<file path="config.mk">
export PLATFORM = ihp-sg13g2
export DESIGN_NAME = uart_rx_cfg
export DESIGN_NICKNAME = d
export VERILOG_FILES = /design/src/rtl/uart_rx_cfg.sv
export SDC_FILE = /design/constraint.sdc
export NUM_CORES = 1
export LEC_CHECK = 0
export BUFFER_PORTS_ARGS = -buffer_cell sg13g2_buf_2
export CAP_MARGIN = 5
export CORE_ASPECT_RATIO = 1.4
export CORE_MARGIN = 25
export CORE_UTILIZATION = 61
export DETAILED_ROUTE_END_ITERATION = 7
export PLACE_DENSITY = 0.82
export SKIP_CTS_REPAIR_TIMING = 1
export SKIP_LAST_GASP = 1
export SLEW_MARGIN = 20
export SYNTH_ARGS = -nofsm -noshare
export SYNTH_HDL_FRONTEND = slang
export SYNTH_SLANG_ARGS = --single-unit
</file>
<file path="constraint.sdc">
create_clock -name clk -period 2.05 [get_ports clk]
set_input_delay 0.1025 -clock clk [delete_from_list [all_inputs] [get_ports clk]]
set_output_delay 0.1025 -clock clk [all_outputs]
set_load 0.1 [all_outputs]
</file>
<file path="src/rtl/uart_rx_cfg.sv">
`default_nettype none
// =====================================================================
// uart_rx_cfg : configurable UART receiver with an error-flagged RX FIFO
// Revision    : 1.0
// =====================================================================
module uart_rx_cfg #(
  parameter int DATA_BITS  = 8,
  parameter int PARITY_EN  = 0,
  parameter int PARITY_ODD = 0,
  parameter int STOP_BITS  = 1,
  parameter int FIFO_DEPTH = 4,
  parameter int DIV_W      = 16
) (
  input  logic                 clk,
  input  logic                 rst_n,
  input  logic                 RX,
  input  logic [DIV_W-1:0]     baud_div,
  input  logic                 rd_en,
  input  logic                 clr_err,
  output logic [DATA_BITS-1:0] rx_data,
  output logic                 frm_err,
  output logic                 par_err,
  output logic                 rdy,
  output logic                 ovr_err,
  output logic                 busy
);

  localparam int PTR_W = $clog2(FIFO_DEPTH);
  localparam int CNT_W = $clog2(FIFO_DEPTH) + 1;
  localparam int ENT_W = DATA_BITS + 2;
  localparam int BIT_W = 4;
  localparam logic [DIV_W-1:0] DIV_ONE  = 1;
  localparam logic [BIT_W-1:0] BIT_ONE  = 1;
  localparam logic [CNT_W-1:0] CNT_ONE  = 1;
  localparam logic [CNT_W-1:0] CNT_FULL = CNT_W'(FIFO_DEPTH);
  localparam logic             ODD_BIT  = (PARITY_ODD != 0);

  typedef enum logic [2:0] {
    S_IDLE   = 3'd0,
    S_START  = 3'd1,
    S_DATA   = 3'd2,
    S_PARITY = 3'd3,
    S_STOP   = 3'd4
  } state_t;

  logic                 rx_meta_q, rx_meta_d;
  logic                 rx_sync_q, rx_sync_d;
  logic                 rx_prev_q, rx_prev_d;
  state_t               state_q, state_d;
  logic [DIV_W-1:0]     div_q, div_d;
  logic [DIV_W-1:0]     baud_cnt_q, baud_cnt_d;
  logic [BIT_W-1:0]     bit_cnt_q, bit_cnt_d;
  logic [DATA_BITS-1:0] shift_q, shift_d;
  logic                 par_bad_q, par_bad_d;
  logic                 frm_bad_q, frm_bad_d;
  logic [ENT_W-1:0]     mem_q [FIFO_DEPTH];
  logic [ENT_W-1:0]     mem_d [FIFO_DEPTH];
  logic [PTR_W-1:0]     wr_ptr_q, wr_ptr_d;
  logic [PTR_W-1:0]     rd_ptr_q, rd_ptr_d;
  logic [CNT_W-1:0]     count_q, count_d;
  logic                 ovr_q, ovr_d;

  logic                 sample;
  logic                 fall;
  logic                 push;
  logic [ENT_W-1:0]     push_ent;
  logic                 rd_fire;
  logic                 wr_fire;
  logic                 full;
  logic [ENT_W-1:0]     head;

  // Receiver FSM: all timing derives from baud_cnt hitting zero.
  always_comb begin
    rx_meta_d  = RX;
    rx_sync_d  = rx_meta_q;
    rx_prev_d  = rx_sync_q;
    state_d    = state_q;
    div_d      = div_q;
    baud_cnt_d = baud_cnt_q;
    bit_cnt_d  = bit_cnt_q;
    shift_d    = shift_q;
    par_bad_d  = par_bad_q;
    frm_bad_d  = frm_bad_q;
    push       = 1'b0;
    push_ent   = {par_bad_q, frm_bad_q | ~rx_sync_q, shift_q};
    fall       = ~rx_sync_q & rx_prev_q;
    sample     = (state_q != S_IDLE) && (baud_cnt_q == '0);

    if (state_q != S_IDLE) begin
      baud_cnt_d = sample ? (div_q - DIV_ONE) : (baud_cnt_q - DIV_ONE);
    end

    case (state_q)
      S_IDLE: begin
        if (fall) begin
          div_d      = baud_div;
          baud_cnt_d = (baud_div >> 1) - DIV_ONE;
          bit_cnt_d  = '0;
          par_bad_d  = 1'b0;
          frm_bad_d  = 1'b0;
          state_d    = S_START;
        end
      end
      S_START: begin
        if (sample) begin
          state_d = rx_sync_q ? S_IDLE : S_DATA;
        end
      end
      S_DATA: begin
        if (sample) begin
          shift_d = {rx_sync_q, shift_q[DATA_BITS-1:1]};
          if (bit_cnt_q == BIT_W'(DATA_BITS - 1)) begin
            bit_cnt_d = '0;
            state_d   = (PARITY_EN != 0) ? S_PARITY : S_STOP;
          end else begin
            bit_cnt_d = bit_cnt_q + BIT_ONE;
          end
        end
      end
      S_PARITY: begin
        if (sample) begin
          par_bad_d = (^shift_q) ^ rx_sync_q ^ ODD_BIT;
          state_d   = S_STOP;
        end
      end
      S_STOP: begin
        if (sample) begin
          if (!rx_sync_q) begin
            frm_bad_d = 1'b1;
          end
          if (bit_cnt_q == BIT_W'(STOP_BITS - 1)) begin
            push    = 1'b1;
            state_d = S_IDLE;
          end else begin
            bit_cnt_d = bit_cnt_q + BIT_ONE;
          end
        end
      end
      default: state_d = S_IDLE;
    endcase
  end

  // FIFO: a pop in the same cycle frees the slot for a push into a full FIFO.
  always_comb begin
    rd_fire  = rd_en && (count_q != '0);
    full     = (count_q == CNT_FULL);
    wr_fire  = push && (!full || rd_fire);
    mem_d    = mem_q;
    wr_ptr_d = wr_ptr_q;
    rd_ptr_d = rd_ptr_q;
    count_d  = count_q;
    if (wr_fire) begin
      mem_d[wr_ptr_q] = push_ent;
      wr_ptr_d        = wr_ptr_q + PTR_W'(1);
    end
    if (rd_fire) begin
      rd_ptr_d = rd_ptr_q + PTR_W'(1);
    end
    if (wr_fire && !rd_fire) begin
      count_d = count_q + CNT_ONE;
    end else if (!wr_fire && rd_fire) begin
      count_d = count_q - CNT_ONE;
    end
    if (push && full && !rd_fire) begin
      ovr_d = 1'b1;
    end else if (clr_err) begin
      ovr_d = 1'b0;
    end else begin
      ovr_d = ovr_q;
    end
  end

  always_ff @(posedge clk or negedge rst_n) begin
    if (!rst_n) begin
      rx_meta_q  <= 1'b1;
      rx_sync_q  <= 1'b1;
      rx_prev_q  <= 1'b1;
      state_q    <= S_IDLE;
      div_q      <= '0;
      baud_cnt_q <= '0;
      bit_cnt_q  <= '0;
      shift_q    <= '0;
      par_bad_q  <= 1'b0;
      frm_bad_q  <= 1'b0;
      mem_q      <= '{default: '0};
      wr_ptr_q   <= '0;
      rd_ptr_q   <= '0;
      count_q    <= '0;
      ovr_q      <= 1'b0;
    end else begin
      rx_meta_q  <= rx_meta_d;
      rx_sync_q  <= rx_sync_d;
      rx_prev_q  <= rx_prev_d;
      state_q    <= state_d;
      div_q      <= div_d;
      baud_cnt_q <= baud_cnt_d;
      bit_cnt_q  <= bit_cnt_d;
      shift_q    <= shift_d;
      par_bad_q  <= par_bad_d;
      frm_bad_q  <= frm_bad_d;
      mem_q      <= mem_d;
      wr_ptr_q   <= wr_ptr_d;
      rd_ptr_q   <= rd_ptr_d;
      count_q    <= count_d;
      ovr_q      <= ovr_d;
    end
  end

  assign head    = mem_q[rd_ptr_q];
  assign rdy     = (count_q != '0);
  assign rx_data = rdy ? head[DATA_BITS-1:0] : '0;
  assign frm_err = rdy & head[DATA_BITS];
  assign par_err = rdy & head[DATA_BITS+1];
  assign ovr_err = ovr_q;
  assign busy    = (state_q != S_IDLE);

endmodule
`default_nettype wire
</file>
Word-level counts from Yosys, hierarchy flattened
Cells that the tools add are included.
{ "word_totals": {"out_inout_bits": 13, "register_bits": 100, "inputBits": 21} }
{ "op_classes": {"addsub": 8, "magnitude_cmp": 3, "reduce_logical": 29, "n_mux": 39, "n_eq_ne": 15, "n_bitwise": 8} }
{ "ops": {"columns": ["cell", "count"], "rows": [
  ["16-bit 2-to-1 mux", 4],
  ["40-bit bitwise mux", 1],
  ["16-bit by 1-bit subtractor with 16-bit output (second input constant)", 2],
  ["10-bit 2-to-1 mux", 3],
  ["3-bit 2-to-1 mux", 9],
  ["10-bit binary-select mux with 2-bit select", 1],
  ["10-bit demux with 2-bit select", 1],
  ["4-bit 2-to-1 mux", 5],
  ["2-bit != test (second input constant)", 9],
  ["16-bit zero test", 1],
  ["15-bit by 1-bit subtractor with 16-bit output (second input constant)", 1],
  ["3-bit one-hot mux with 5 select lines", 1],
  ["4-bit one-hot mux with 3 select lines", 1],
  ["1-bit 2-to-1 mux", 9],
  ["3-bit nonzero test", 3],
  ["1-bit logical AND", 8],
  ["8-bit 2-to-1 mux", 1],
  ["2-bit nonzero test", 4],
  ["8-bit parity", 1],
  ["7-bit AND reduction", 1],
  ["3-bit by 2-bit equality test with 1-bit output (second input constant)", 2],
  ["3-bit equality test (second input constant)", 2],
  ["3-bit >= comparator (second input constant)", 2],
  ["2-bit NOT with 3-bit output", 2],
  ["21 further kinds", 28]
]} }

Longest topological paths before layout
Gate-level depths: netlist (run 1).
{ "depth": {"word_depth": 9, "ltp_mapped": 10, "ltp_nobuf": 7} }

Worst setup path after synthesis (run 1)
No wires, ideal clock.
{ "synth_timing": {"kind": "reg2out", "start": "reg rd_ptr_q[0]", "end": "out rx_data[0]", "n_path_buf": 2, "path_slack_ns": 0.460, "arrival_ns": 1.488, "stages_incl_launch_ff": 5, "cell_sequence": "dfrbpq_1 > buf_1 > buf_1 > mux4_1 > nor2b_1"} }
{ "synth_between": {"elab_chain_cells": 5} }
{ "synth_lines": {"columns": ["element", "line_no", "source"], "rows": [
  ["start: declaration", "59", "logic [PTR_W-1:0] rd_ptr_q, rd_ptr_d;"],
  ["start signal: assignment", "203", "rd_ptr_q <= rd_ptr_d;"],
  ["2-bit NOT with 3-bit output (not written as such)", "209", "assign head = mem_q[rd_ptr_q];"],
  ["10-bit binary-select mux with 2-bit select", "209", null],
  ["10-bit 2-to-1 mux (not written as such) (2 in a row)", "209", null],
  ["8-bit 2-to-1 mux", "211", "assign rx_data = rdy ? head[DATA_BITS-1:0] : '0;"],
  ["end: declaration", "20", "output logic [DATA_BITS-1:0] rx_data,"]
]} }
No other way between the ends. The select of a mux whose other input is x is not followed.

Worst setup path after layout (run 1)
{ "layout_timing": {"start": "reg baud_cnt_q[14]", "end": "reg mem_q[31] in the netlist's numbering"} }
{ "layout_between": {"elab_chain_cells": 5} }
{ "layout_lines": {"columns": ["element", "line_no", "source"], "rows": [
  ["start: declaration", "51", "logic [DIV_W-1:0] baud_cnt_q, baud_cnt_d;"],
  ["start signal: assignment", "196", "baud_cnt_q <= baud_cnt_d;"],
  ["16-bit zero test", "87", "sample = (state_q != S_IDLE) && (baud_cnt_q == '0);"],
  ["1-bit logical AND", "87", null],
  ["1-bit 2-to-1 mux", "127", "if (sample) begin"],
  ["1-bit 2-to-1 mux", "93", "case (state_q)"],
  ["1-bit logical AND", "147", "wr_fire = push && (!full || rd_fire);"],
  ["end signal: assignment", "201", "mem_q <= mem_d;"],
  ["end: declaration", "56", "logic [ENT_W-1:0] mem_q [FIFO_DEPTH];"]
]} }
No other way between the ends.
A chain may end at the register's enable or synchronous reset.

==> metrics.md, run 1 <==
| Metric | Value |
|---|---|
| Status | finished with violations |
| Failing checks | max-fanout violations |
| Fraction of layout instances using a drive strength above 1 | 0.0992 |
| Max-fanout violation count | 1 |
| CP Class | reg -> reg |
| CP Capture Type | flip-flop |
| Antenna Nets Post-Route | 0 |
| Initial core utilization | 0.622 |
| Synth top area share | 0.480 |
| WL/cell | 29.4 µm |
| Die height | 203 µm |
| Clock-pin slew on the worst setup and hold paths | 30 ps |
| Core box area | 0.0164 mm² |
| Dominant synthesized flop cell | dfrbpq_1 |
| Max Fclk | 538 MHz |
| Cell depth of the worst setup path | 7 |
| TritonCTS Buffers | 17 |
| CTS Sinks | 100 |
| Multi-input gate area | 0.00473 mm² |
| Total grt overflow | 0 |
| Slew Limit Fails | 0 |
| FF-to-FF path depth | 7 |
| Final HPWL DP | 14100 µm |
| Rows | 40 |
| TAP cells | 0 |
| Die width | 159 µm |
| Number of diodes | 0 |
| CTS H-tree depth | 4 |
| Routed WL | 18700 µm |
| Max cap viols | 0 |
| Gate Count Post-Synth | 562 |
| CTS tree | done |
| Dpl cells | 597 |
| Delay-heaviest family, CP | simple AND/OR/NAND/NOR gates |
| Post-synth top area cell | dfrbpq_1 |
| Area grow syn2layout | 11.9% |
| Max rail drop VDD | 5.57 mV |
| Crit path max-delay cell type | nor3_1 |
| Number of remaining DRC errors | 0 |
| Worst-Skew Late Latency | 310 ps |
| Crit-path max FO | 8 |
| Via count | 4570 |
| Synthesized area | 0.0102 mm² |
| WHS Path Cells | 3 |
| Antenna violations before repair | 0 |
| Cell Chain, Critical Path | nor3_1 -> nand4_1 -> nor2_2 -> nand2_1 -> nor3_2 -> buf_1 -> mux2_1 |
| Final GP Congestion | 0.469 |
| Total GRT Usage | 0.0792 |
| Largest net degree at the start of global routing | 17 |
| Vias/cell | 7.20 |
| Clock Path Buffers | 2 |
| Setup Skew | 15.7 ps |
| 1st-iter DRT viols | 405 |
| Startpoint class of the critical path | flip-flop |
| Sequential share of the synthesized area | 0.480 |
| Io pins | 34 |
| Avg Inst Size Synth | 18.2 µm² |
| Layout Cells excl Fill | 635 |
| Synthesized Nets | 583 |
| Req. time, crit path | 2230 ps |
| Fill count | 713 |
| Slowest stage delay, CP | 290 ps |
| Pwr Density | 480 mW/mm² |
| Final period utilization | 0.907 |
| TritonRoute pass-1 iters | 5 |
| Commonest cells post-synth | dfrbpq_1, mux2_1, o21ai_1 |
| Setup TNS | 0 ps |
| PortBufs | 33 |
| Crit path DAT | 2030 ps |
| Final Critical Period | 1860 ps |
| Syn. warnings | 1 |
| Worst min-delay path class | in -> reg |
| Die Footprint | 0.0323 mm² |
| Vias in the first global route | 4457 |
| Final Hold Vio Count | 0 |
| Leakage Power | 393 nW |
| Seq cells post-synth | 100 |
| Synth cell types | 34 |
| First-pass GRT wire length | 29800 µm |
| Sequential Area | 0.00490 mm² |
| Worst-Margin Slew | 388 ps |
| Reg2reg setup slack | 190 ps |
| Slew HR | 0.845 |
| # setup viols final | 0 |
| Root buf cell | buf_8 |
| RSZ-0062 raised after global routing | no |
| Most common cell in the netlist | dfrbpq_1 |
| Synth area leaders | dfrbpq_1, mux2_1, o21ai_1, mux4_1, buf_1 |
| Final net count | 646 |
| CP bufs+invs | 1 |
-- tightest hold or removal path, delay by kind of cell --
| family | cells | cell delay, ps |
|---|---|---|
| compound gates | 1 | 60 |
| buf+inv | 2 | 100 |
-- cells by family (layout without fill, tap and decap cells) --
| logic type | after synthesis | count (layout) | synth area share |
|---|---|---|---|
| flip-flops | 100 | 100 | 0.480 |
| multiplexers | 72 | 72 | 0.148 |
| XOR/XNOR | 24 | 24 | 0.0341 |
| AND/OR/NAND/NOR | 198 | 198 | 0.183 |
| buffers and inverters | 72 | 145 | 0.0565 |
| AO/OA/AOI/OAI | 96 | 96 | 0.0983 |
-- power breakdown --
part	total [mW]	internal [mW]	switching, mW
logic	0.524	0.262	0.262
clock network	1.77	1.19	0.583
registers	3.19	2.96	0.224
total	5.48	4.41	1.07
-- state kept, by name (all words and copies together) (netlist names), 2 cells and up --
name        cells
baud_cnt_q     16
bit_cnt_q       4
count_q         3
div_q          16
mem_q          40
rd_ptr_q        2
shift_q         8
state_q         3
wr_ptr_q        2
-- final timing paths --
path,start,endpoint
min in group asynchronous,rst_n,bit_cnt_q[0]$_DFFE_PN0P_
setup reg to reg,baud_cnt_q[14]$_DFF_PN0_,mem_q[31]$_DFFE_PN0P_
max in group asynchronous,rst_n,mem_q[33]$_DFFE_PN0P_
hold / removal,baud_div[9],div_q[9]$_DFFE_PN0P_
setup / recovery,baud_cnt_q[14]$_DFF_PN0_,mem_q[31]$_DFFE_PN0P_
hold reg to reg,rx_meta_q$_DFF_PN1_,rx_prev_d$_DFF_PN1_
-- metrics by stage --
stage	worst slack [ps]	total power, mW	hold WS [ps]	instance area, µm²	utilization
final	192	5.48	15.6	11400	0.696
after floorplan	460	3.55	153	10200	-
after global routing	63.8	5.65	7.87	11400	0.696
after CTS	216	5.47	-91.5	11300	0.687
after detailed placement	228	3.70	186	10500	0.637
after global placement	305	3.68	186	10500	0.637
-- layer usage --
| metal | wire, µm | vias to the layer above | share of wire | track usage |
|---|---|---|---|---|
| Metal3 | 6660 | 220 | 0.36 | 0.0988 |
| Metal2 | 10600 | 2110 | 0.57 | 0.229 |
| Metal4 | 1430 | 4 | 0.076 | 0.00538 |
| Metal1 | - | 2236 | - | - |
| Metal5 | 4 | - | 0.00021 | 0 |
-- area by class of cell --
cell class,instances,share of cell area
Clock buffer,17,0.0656
Clock inverter,12,0.00572
Inverter,19,0.00906
Multi-Input combinational cell,390,0.414
Sequential cell,100,0.429
Timing Repair Buffer,97,0.0761
-- placed cells by master, fill, tap and decap left out, drive strengths merged --
cell / count
dlygate4sd3: 9
a21oi: 22
mux2: 62
o21ai: 44
nand3b: 5
nand4: 18
buf: 105
nand3: 22
and2: 9
nor2: 29
a22oi: 4
a221oi: 14
and3: 1
nor4: 10
mux4: 10
nand2: 36
dfrbpq: 100
or3: 7
and4: 2
nor3: 25
xor2: 9
xnor2: 15
inv: 31
or2: 4
or4: 6
nand2b: 7
nor2b: 17
a21o: 12
Note: power is estimated with default switching activity, not from simulation.
==> inputs of run 2 (changes only) <==
--- a/config.mk
+++ b/config.mk
@@ -9,9 +9,8 @@
 export CAP_MARGIN = 5
 export CORE_ASPECT_RATIO = 1.4
 export CORE_MARGIN = 25
-export CORE_UTILIZATION = 61
+export CORE_UTILIZATION = 30
 export DETAILED_ROUTE_END_ITERATION = 7
-export PLACE_DENSITY = 0.82
 export SKIP_CTS_REPAIR_TIMING = 1
 export SKIP_LAST_GASP = 1
 export SLEW_MARGIN = 20
==> run 2 against run 1 <==
Compared with the run above: critical path type unchanged; non-clock buffer count increased by 4; wire length decreased by 2.4%; critical path depth did not move; utilization decreased by 35 points; fmax is 3.7% higher; the run still ends with max-fanout violations unresolved; clock skew is 1.4 ps lower; register-to-register slack better by 70 ps.
==> metrics.md, run 2 (synthesis gave the netlist of run 1 again) <==
| Metric | Value |
|---|---|
| Clock Power Share | 0.326 (+0.003) |
| Final Hold Vio Count | 0 (unchanged) |
| PortBufs | 33 (unchanged) |
| Max-fanout violation count | 1 (unchanged) |
| Most common cell after layout, fill and taps aside | dfrbpq_1 |
| Crit path max-delay cell type | nor4_2 |
| CTS tree | done |
| Crit path DAT | 1970 ps (-60 ps) |
| Most frequent cells in the layout | dfrbpq_1, mux2_1, buf_1 |
| Number of diodes | 0 (unchanged) |
| Core box area | 0.0334 mm² (+100%) |
| Final Critical Period | 1790 ps (-66.9 ps) |
| Max FFs per register | 40 (unchanged) |
| Hold WS | 33.1 ps (+17.5 ps) |
| Flop pwr share | 0.580 (-0.002) |
| Biggest register | mem_q |
| Leakage Power | 1430 nW (+270%) |
| Total grt overflow | 0 (unchanged) |
| Setup TNS | 0 ps (unchanged) |
| WL/cell | 28.5 µm (-3.0%) |
| Slowest stage delay, CP | 260 ps (-30 ps) |
| Antenna violations before repair | 0 (unchanged) |
| Cell-internal power | 4.41 mW (about the same) |
| Rows | 57 (+43%) |
| Antenna Nets Post-Route | 0 (unchanged) |
| Failing checks | max-fanout violations |
| First-pass GRT wire length | 28800 µm (-3.5%) |
| Top Registers | mem_q x40, baud_cnt_q x16, div_q x16 |
| Worst min-delay path class | in -> reg |
| Req. time, crit path | 2230 ps (about the same) |
| 1st-iter DRT viols | 292 (-28%) |
| Combinational fraction of design power | 0.094 (-0.002) |
| Max cap viols | 0 (unchanged) |
| Setup Skew | 14.3 ps (-1.42 ps) |
| Startpoint class of the critical path | flip-flop |
| Root buf cell | buf_8 |
| Cell Chain, Critical Path | nor4_2 -> nand4_1 -> nor2_2 -> nand3_1 -> nor2_2 -> buf_1 -> mux2_1 |
| Max Fclk | 558 MHz (+3.7%) |
| Crit-path max FO | 8 (unchanged) |
| Vias in the first global route | 4323 (-3.0%) |
| Worst-Skew Late Latency | 300 ps (about the same) |
| Status | finished with violations |
| Max rail drop VDD | 4.83 mV (-13%) |
| Clock Path Buffers | 2 (unchanged) |
| Routed WL | 18200 µm (-2.4%) |
| Pwr Density | 477 mW/mm² (-0.57%) |
| RSZ-0062 raised after global routing | no |
| TritonCTS Buffers | 17 (unchanged) |
| CP Class | reg -> reg |
| Die Footprint | 0.0552 mm² (+71%) |
| Slew Limit Fails | 0 (unchanged) |
| TritonRoute pass-1 iters | 4 (-1) |
| Sw frac | 0.195 (about the same) |
| Die height | 268 µm (+32%) |
| Fraction of layout instances using a drive strength above 1 | 0.0986 (-0.000621) |
| CTS Sinks | 100 (unchanged) |
| Final net count | 650 (+0.62%) |
| Via count | 4240 (-7.2%) |
| Io pins | 34 (unchanged) |
| Clock-pin slew on the worst setup and hold paths | 30 ps (about the same) |
| Vias/cell | 6.64 (-7.8%) |
| CP most frequent cell | nor2_2 |
| Initial core utilization | 0.305 (-0.317) |
| Worst-Margin Slew | 324 ps (-64.3 ps) |
| Number of remaining DRC errors | 0 (unchanged) |
| Final GP Congestion | 0.480 (+2.3%) |
| Slew HR | 0.871 (+0.0256) |
| # setup viols final | 0 (unchanged) |
| Die width | 206 µm (+29%) |
| Final HPWL DP | 14000 µm (-0.84%) |
| Largest net degree at the start of global routing | 17 (unchanged) |
| Area grow syn2layout | 12.6% |
| CP Capture Type | flip-flop |
| TAP cells | 0 (unchanged) |
| Net Sw Power | 1.07 mW (about the same) |
| Total GRT Usage | 0.0452 (-0.0340) |
| Final period utilization | 0.874 (-0.0326) |
| CTS H-tree depth | 4 (unchanged) |
[run 2: cell count changes in the layout (fill, tap and decap cells not counted), sizes merged]
cell	previous run	this run
dlygate4sd3	9	16
buf	105	102
[run 2: path summary, 6_finish.rpt]
check / slack [ps] / endpoint / from / cells past startpoint
hold reg to reg: 180 / rx_prev_d$_DFF_PN1_ / rx_meta_q$_DFF_PN1_ / 0
hold / removal: 30 / div_q[2]$_DFFE_PN0P_ / baud_div[2] / 2
setup reg to reg: 260 / mem_q[22]$_DFFE_PN0P_ / baud_cnt_q[0]$_DFF_PN0_ / 7
setup / recovery: 260 / mem_q[22]$_DFFE_PN0P_ / baud_cnt_q[0]$_DFF_PN0_ / 7
max in group asynchronous: 1420 / mem_q[5]$_DFFE_PN0P_ / rst_n / 4
min in group asynchronous: 60 / count_q[0]$_DFFE_PN0P_ / rst_n / 1
[run 2: power groups by stage]
stage               clock, mW  combinational, mW  sequential (mW)
finish                   1.79              0.514             3.18
global route             1.90              0.574             3.21
CTS                      1.83              0.496             3.18
detailed placement          0              0.494             3.20
global placement            0              0.488             3.20
floorplan                   0              0.458             3.09
[run 2: layout make-up]
| cell class | instances | area [µm²] |
|---|---|---|
| clock buffers | 17 | 749 |
| clock inverters | 12 | 65.3 |
| fillers | 2107 | 21900 |
| inverters | 19 | 103 |
| multi-input cells | 390 | 4730 |
| flip-flops and latches | 100 | 4900 |
| repair buffers | 101 | 947 |
[run 2: worst max-delay path: cells and delay by family, from the launching register on]
family	cells	cell delay [ps]
multiplexers	1	210
buffers and inverters	1	230
flip-flops	1	230
AND/OR/NAND/NOR	5	1000
[run 2: per-stage QoR]
| stage | area [µm²] | setup slack, ps | power, mW | utilization | cells |
|---|---|---|---|---|---|
| 6_report | 11500 | 258 | 5.49 | 0.344 | 639 |
| 5_1_grt | 11500 | 51.4 | 5.68 | 0.344 | 639 |
| 4_1_cts | 11200 | 243 | 5.51 | 0.336 | 623 |
| 3_5_place_dp | 10400 | 258 | 3.70 | 0.312 | 594 |
| 3_3_place_gp | 10400 | 307 | 3.68 | 0.312 | 594 |
| 2_1_floorplan | 10200 | 460 | 3.55 | - | 562 |
[run 2: per-layer routing]
layer,vias up,share of wire,routed length [µm],global-route usage
Metal1,2239,-,-,-
Metal2,1913,0.55,10100,0.119
Metal3,88,0.41,7530,0.0666
Metal4,0,0.032,579,0.000473
Metal5,-,0,0,0
==> inputs of run 3 (changes only) <==
--- a/config.mk
+++ b/config.mk
@@ -9,8 +9,9 @@
 export CAP_MARGIN = 5
 export CORE_ASPECT_RATIO = 1.4
 export CORE_MARGIN = 25
-export CORE_UTILIZATION = 30
+export CORE_UTILIZATION = 50
 export DETAILED_ROUTE_END_ITERATION = 7
+export PLACE_DENSITY = 0.69
 export SKIP_CTS_REPAIR_TIMING = 1
 export SKIP_LAST_GASP = 1
 export SLEW_MARGIN = 20
==> run 3 against run 2 <==
Compared with the run above: the flow still finishes with violations (max-fanout violations); sequential share of layout area rose by 0.61 points; cell area fell by 1.4%; clock-buffer cell count did not move; register-to-register slack got worse by 30 ps; clock power barely moved; largest cell class unchanged.
==> metrics.md, run 3 (synthesis gave the netlist of run 1 again) <==
| Metric | Value |
|---|---|
| Status | finished with violations |
| Failing checks | max-fanout violations |
| Die Footprint | 0.0374 mm² (-32%) |
| 1st-iter DRT viols | 229 (-22%) |
| Setup TNS | 0 ps (unchanged) |
| Crit-path max FO | 8 (unchanged) |
| Top Registers | mem_q x40, baud_cnt_q x16, div_q x16 |
| Clock Path Buffers | 2 (unchanged) |
| Number of remaining DRC errors | 0 (unchanged) |
| CP Capture Type | flip-flop |
| TritonRoute pass-1 iters | 5 (+1) |
| WL/cell | 29.2 µm (+2.4%) |
| Total grt overflow | 0 (unchanged) |
| Cell Chain, Critical Path | nor3_1 -> nand4_1 -> nor2_2 -> nand2_1 -> nor3_2 -> buf_1 -> mux2_1 |
| Worst-Skew Late Latency | 300 ps (about the same) |
| Max-fanout violation count | 1 (unchanged) |
| Sequential Area | 0.00490 mm² (unchanged) |
| Antenna Nets Post-Route | 0 (unchanged) |
| Core box area | 0.0200 mm² (-40%) |
| Max cap viols | 0 (unchanged) |
| Final Critical Period | 1820 ps (+33.0 ps) |
| Startpoint class of the critical path | flip-flop |
| TritonCTS Buffers | 17 (unchanged) |
| Dpl cells | 592 (-0.34%) |
| Initial core utilization | 0.511 (+0.206) |
| Final Hold Vio Count | 0 (unchanged) |
| Setup Skew | 7.02 ps (-7.26 ps) |
| Crit path max-delay cell type | nor3_1 |
| Largest net degree at the start of global routing | 17 (unchanged) |
| Multi-input gate area | 0.00473 mm² (unchanged) |
| TAP cells | 0 (unchanged) |
| Most common cell after layout, fill and taps aside | dfrbpq_1 |
| Slowest stage delay, CP | 260 ps (about the same) |
| Reg2reg setup slack | 230 ps (-30 ps) |
| Pwr Density | 483 mW/mm² (+1.2%) |
| Root buf cell | buf_8 |
| Req. time, crit path | 2220 ps (about the same) |
| PortBufs | 33 (unchanged) |
| Leakage Power | 605 nW (-58%) |
| # setup viols final | 0 (unchanged) |
| First-pass GRT wire length | 29000 µm (+0.95%) |
| Slew HR | 0.855 (-0.0162) |
| Max rail drop VDD | 9.87 mV (+100%) |
| Die height | 219 µm (-18%) |
| Slew Limit Fails | 0 (unchanged) |
| RSZ-0062 raised after global routing | no |
| Clock-pin slew on the worst setup and hold paths | 30 ps (about the same) |
| Rows | 44 (-23%) |
| Fraction of layout instances using a drive strength above 1 | 0.105 (+0.00667) |
| Fill count | 1052 (-50%) |
| Vias in the first global route | 4382 (+1.4%) |
| Area grow syn2layout | 11.0% |
| CTS tree | done |
| Layout Cells excl Fill | 627 (-1.9%) |
| Biggest register | mem_q |
| Worst-Margin Slew | 365 ps (+40.5 ps) |
| Io pins | 34 (unchanged) |
| Crit path DAT | 2000 ps (+30 ps) |
| Total GRT Usage | 0.0680 (+0.0228) |
| CTS H-tree depth | 4 (unchanged) |
| Max FFs per register | 40 (unchanged) |
| Routed WL | 18300 µm (+0.52%) |
| Max Fclk | 548 MHz (-1.8%) |
| Antenna violations before repair | 0 (unchanged) |
| Final net count | 638 (-1.8%) |
| Vias/cell | 6.98 (+5.2%) |
| Final period utilization | 0.890 (+0.0161) |
| Die width | 171 µm (-17%) |
| Final HPWL DP | 14200 µm (+1.4%) |
| Final GP Congestion | 0.487 (+1.5%) |
| CTS Sinks | 100 (unchanged) |
| Number of diodes | 0 (unchanged) |
| Via count | 4378 (+3.3%) |
| Most frequent cells in the layout | dfrbpq_1, mux2_1, o21ai_1 |
| CP Class | reg -> reg |
| Worst min-delay path class | in -> reg |
-- run 3: cell types whose count changed in the layout (fill, tap and decap cells not counted) --
| cell | previous run | this run |
|---|---|---|
| dlygate4sd3_1 | 16 | 6 |
| buf_1 | 47 | 42 |
| buf_4 | 0 | 2 |
| buf_2 | 38 | 39 |
-- run 3: final timing paths --
check,startpoint,to,depth (start not counted)
setup / recovery,baud_cnt_q[14]$_DFF_PN0_,mem_q[30]$_DFFE_PN0P_,7
hold / removal,baud_div[9],div_q[9]$_DFFE_PN0P_,3
setup reg to reg,baud_cnt_q[14]$_DFF_PN0_,mem_q[30]$_DFFE_PN0P_,7
hold reg to reg,rx_meta_q$_DFF_PN1_,rx_prev_d$_DFF_PN1_,0
max in group asynchronous,rst_n,baud_cnt_q[12]$_DFF_PN0_,4
min in group asynchronous,rst_n,bit_cnt_q[3]$_DFFE_PN0P_,1
-- run 3: worst max-delay path: cells and delay by family (launching register included) --
kind | cells | cell delay [ps]
flops | 1 | 220
mux | 1 | 220
buf+inv | 1 | 260
simple gates | 5 | 1000
-- run 3: cell type report --
class,count,area share
Timing Repair Buffer,89,0.0693
Sequential cell,100,0.432
Inverter,19,0.00913
Clock buffer,17,0.0661
Clock inverter,12,0.00576
Multi-Input combinational cell,390,0.417
-- run 3: per-stage QoR --
stage	worst slack [ps]	instance area [µm²]	utilization	hold slack (ps)	total power [mW]
final	225	11300	0.568	10.5	5.47
after CTS	210	11200	0.563	-106	5.49
after detailed placement	234	10400	0.522	214	3.70
after global routing	95.7	11300	0.568	3.99	5.66
after global placement	317	10400	0.522	214	3.68
after floorplan	460	10200	-	153	3.55
-- run 3: routing by layer --
layer,share of wire,global-route usage,up-vias,wire (µm)
Metal5,0.00049,0,-,9
Metal4,0.054,0.00262,2,989
Metal3,0.36,0.0897,157,6680
Metal2,0.58,0.191,1994,10600
Metal1,-,-,2225,-
-- run 3: report_power, final --
part	internal [mW]	switching [mW]
Clock	1.18	0.589
Sequential	2.96	0.229
Combinational	0.256	0.250
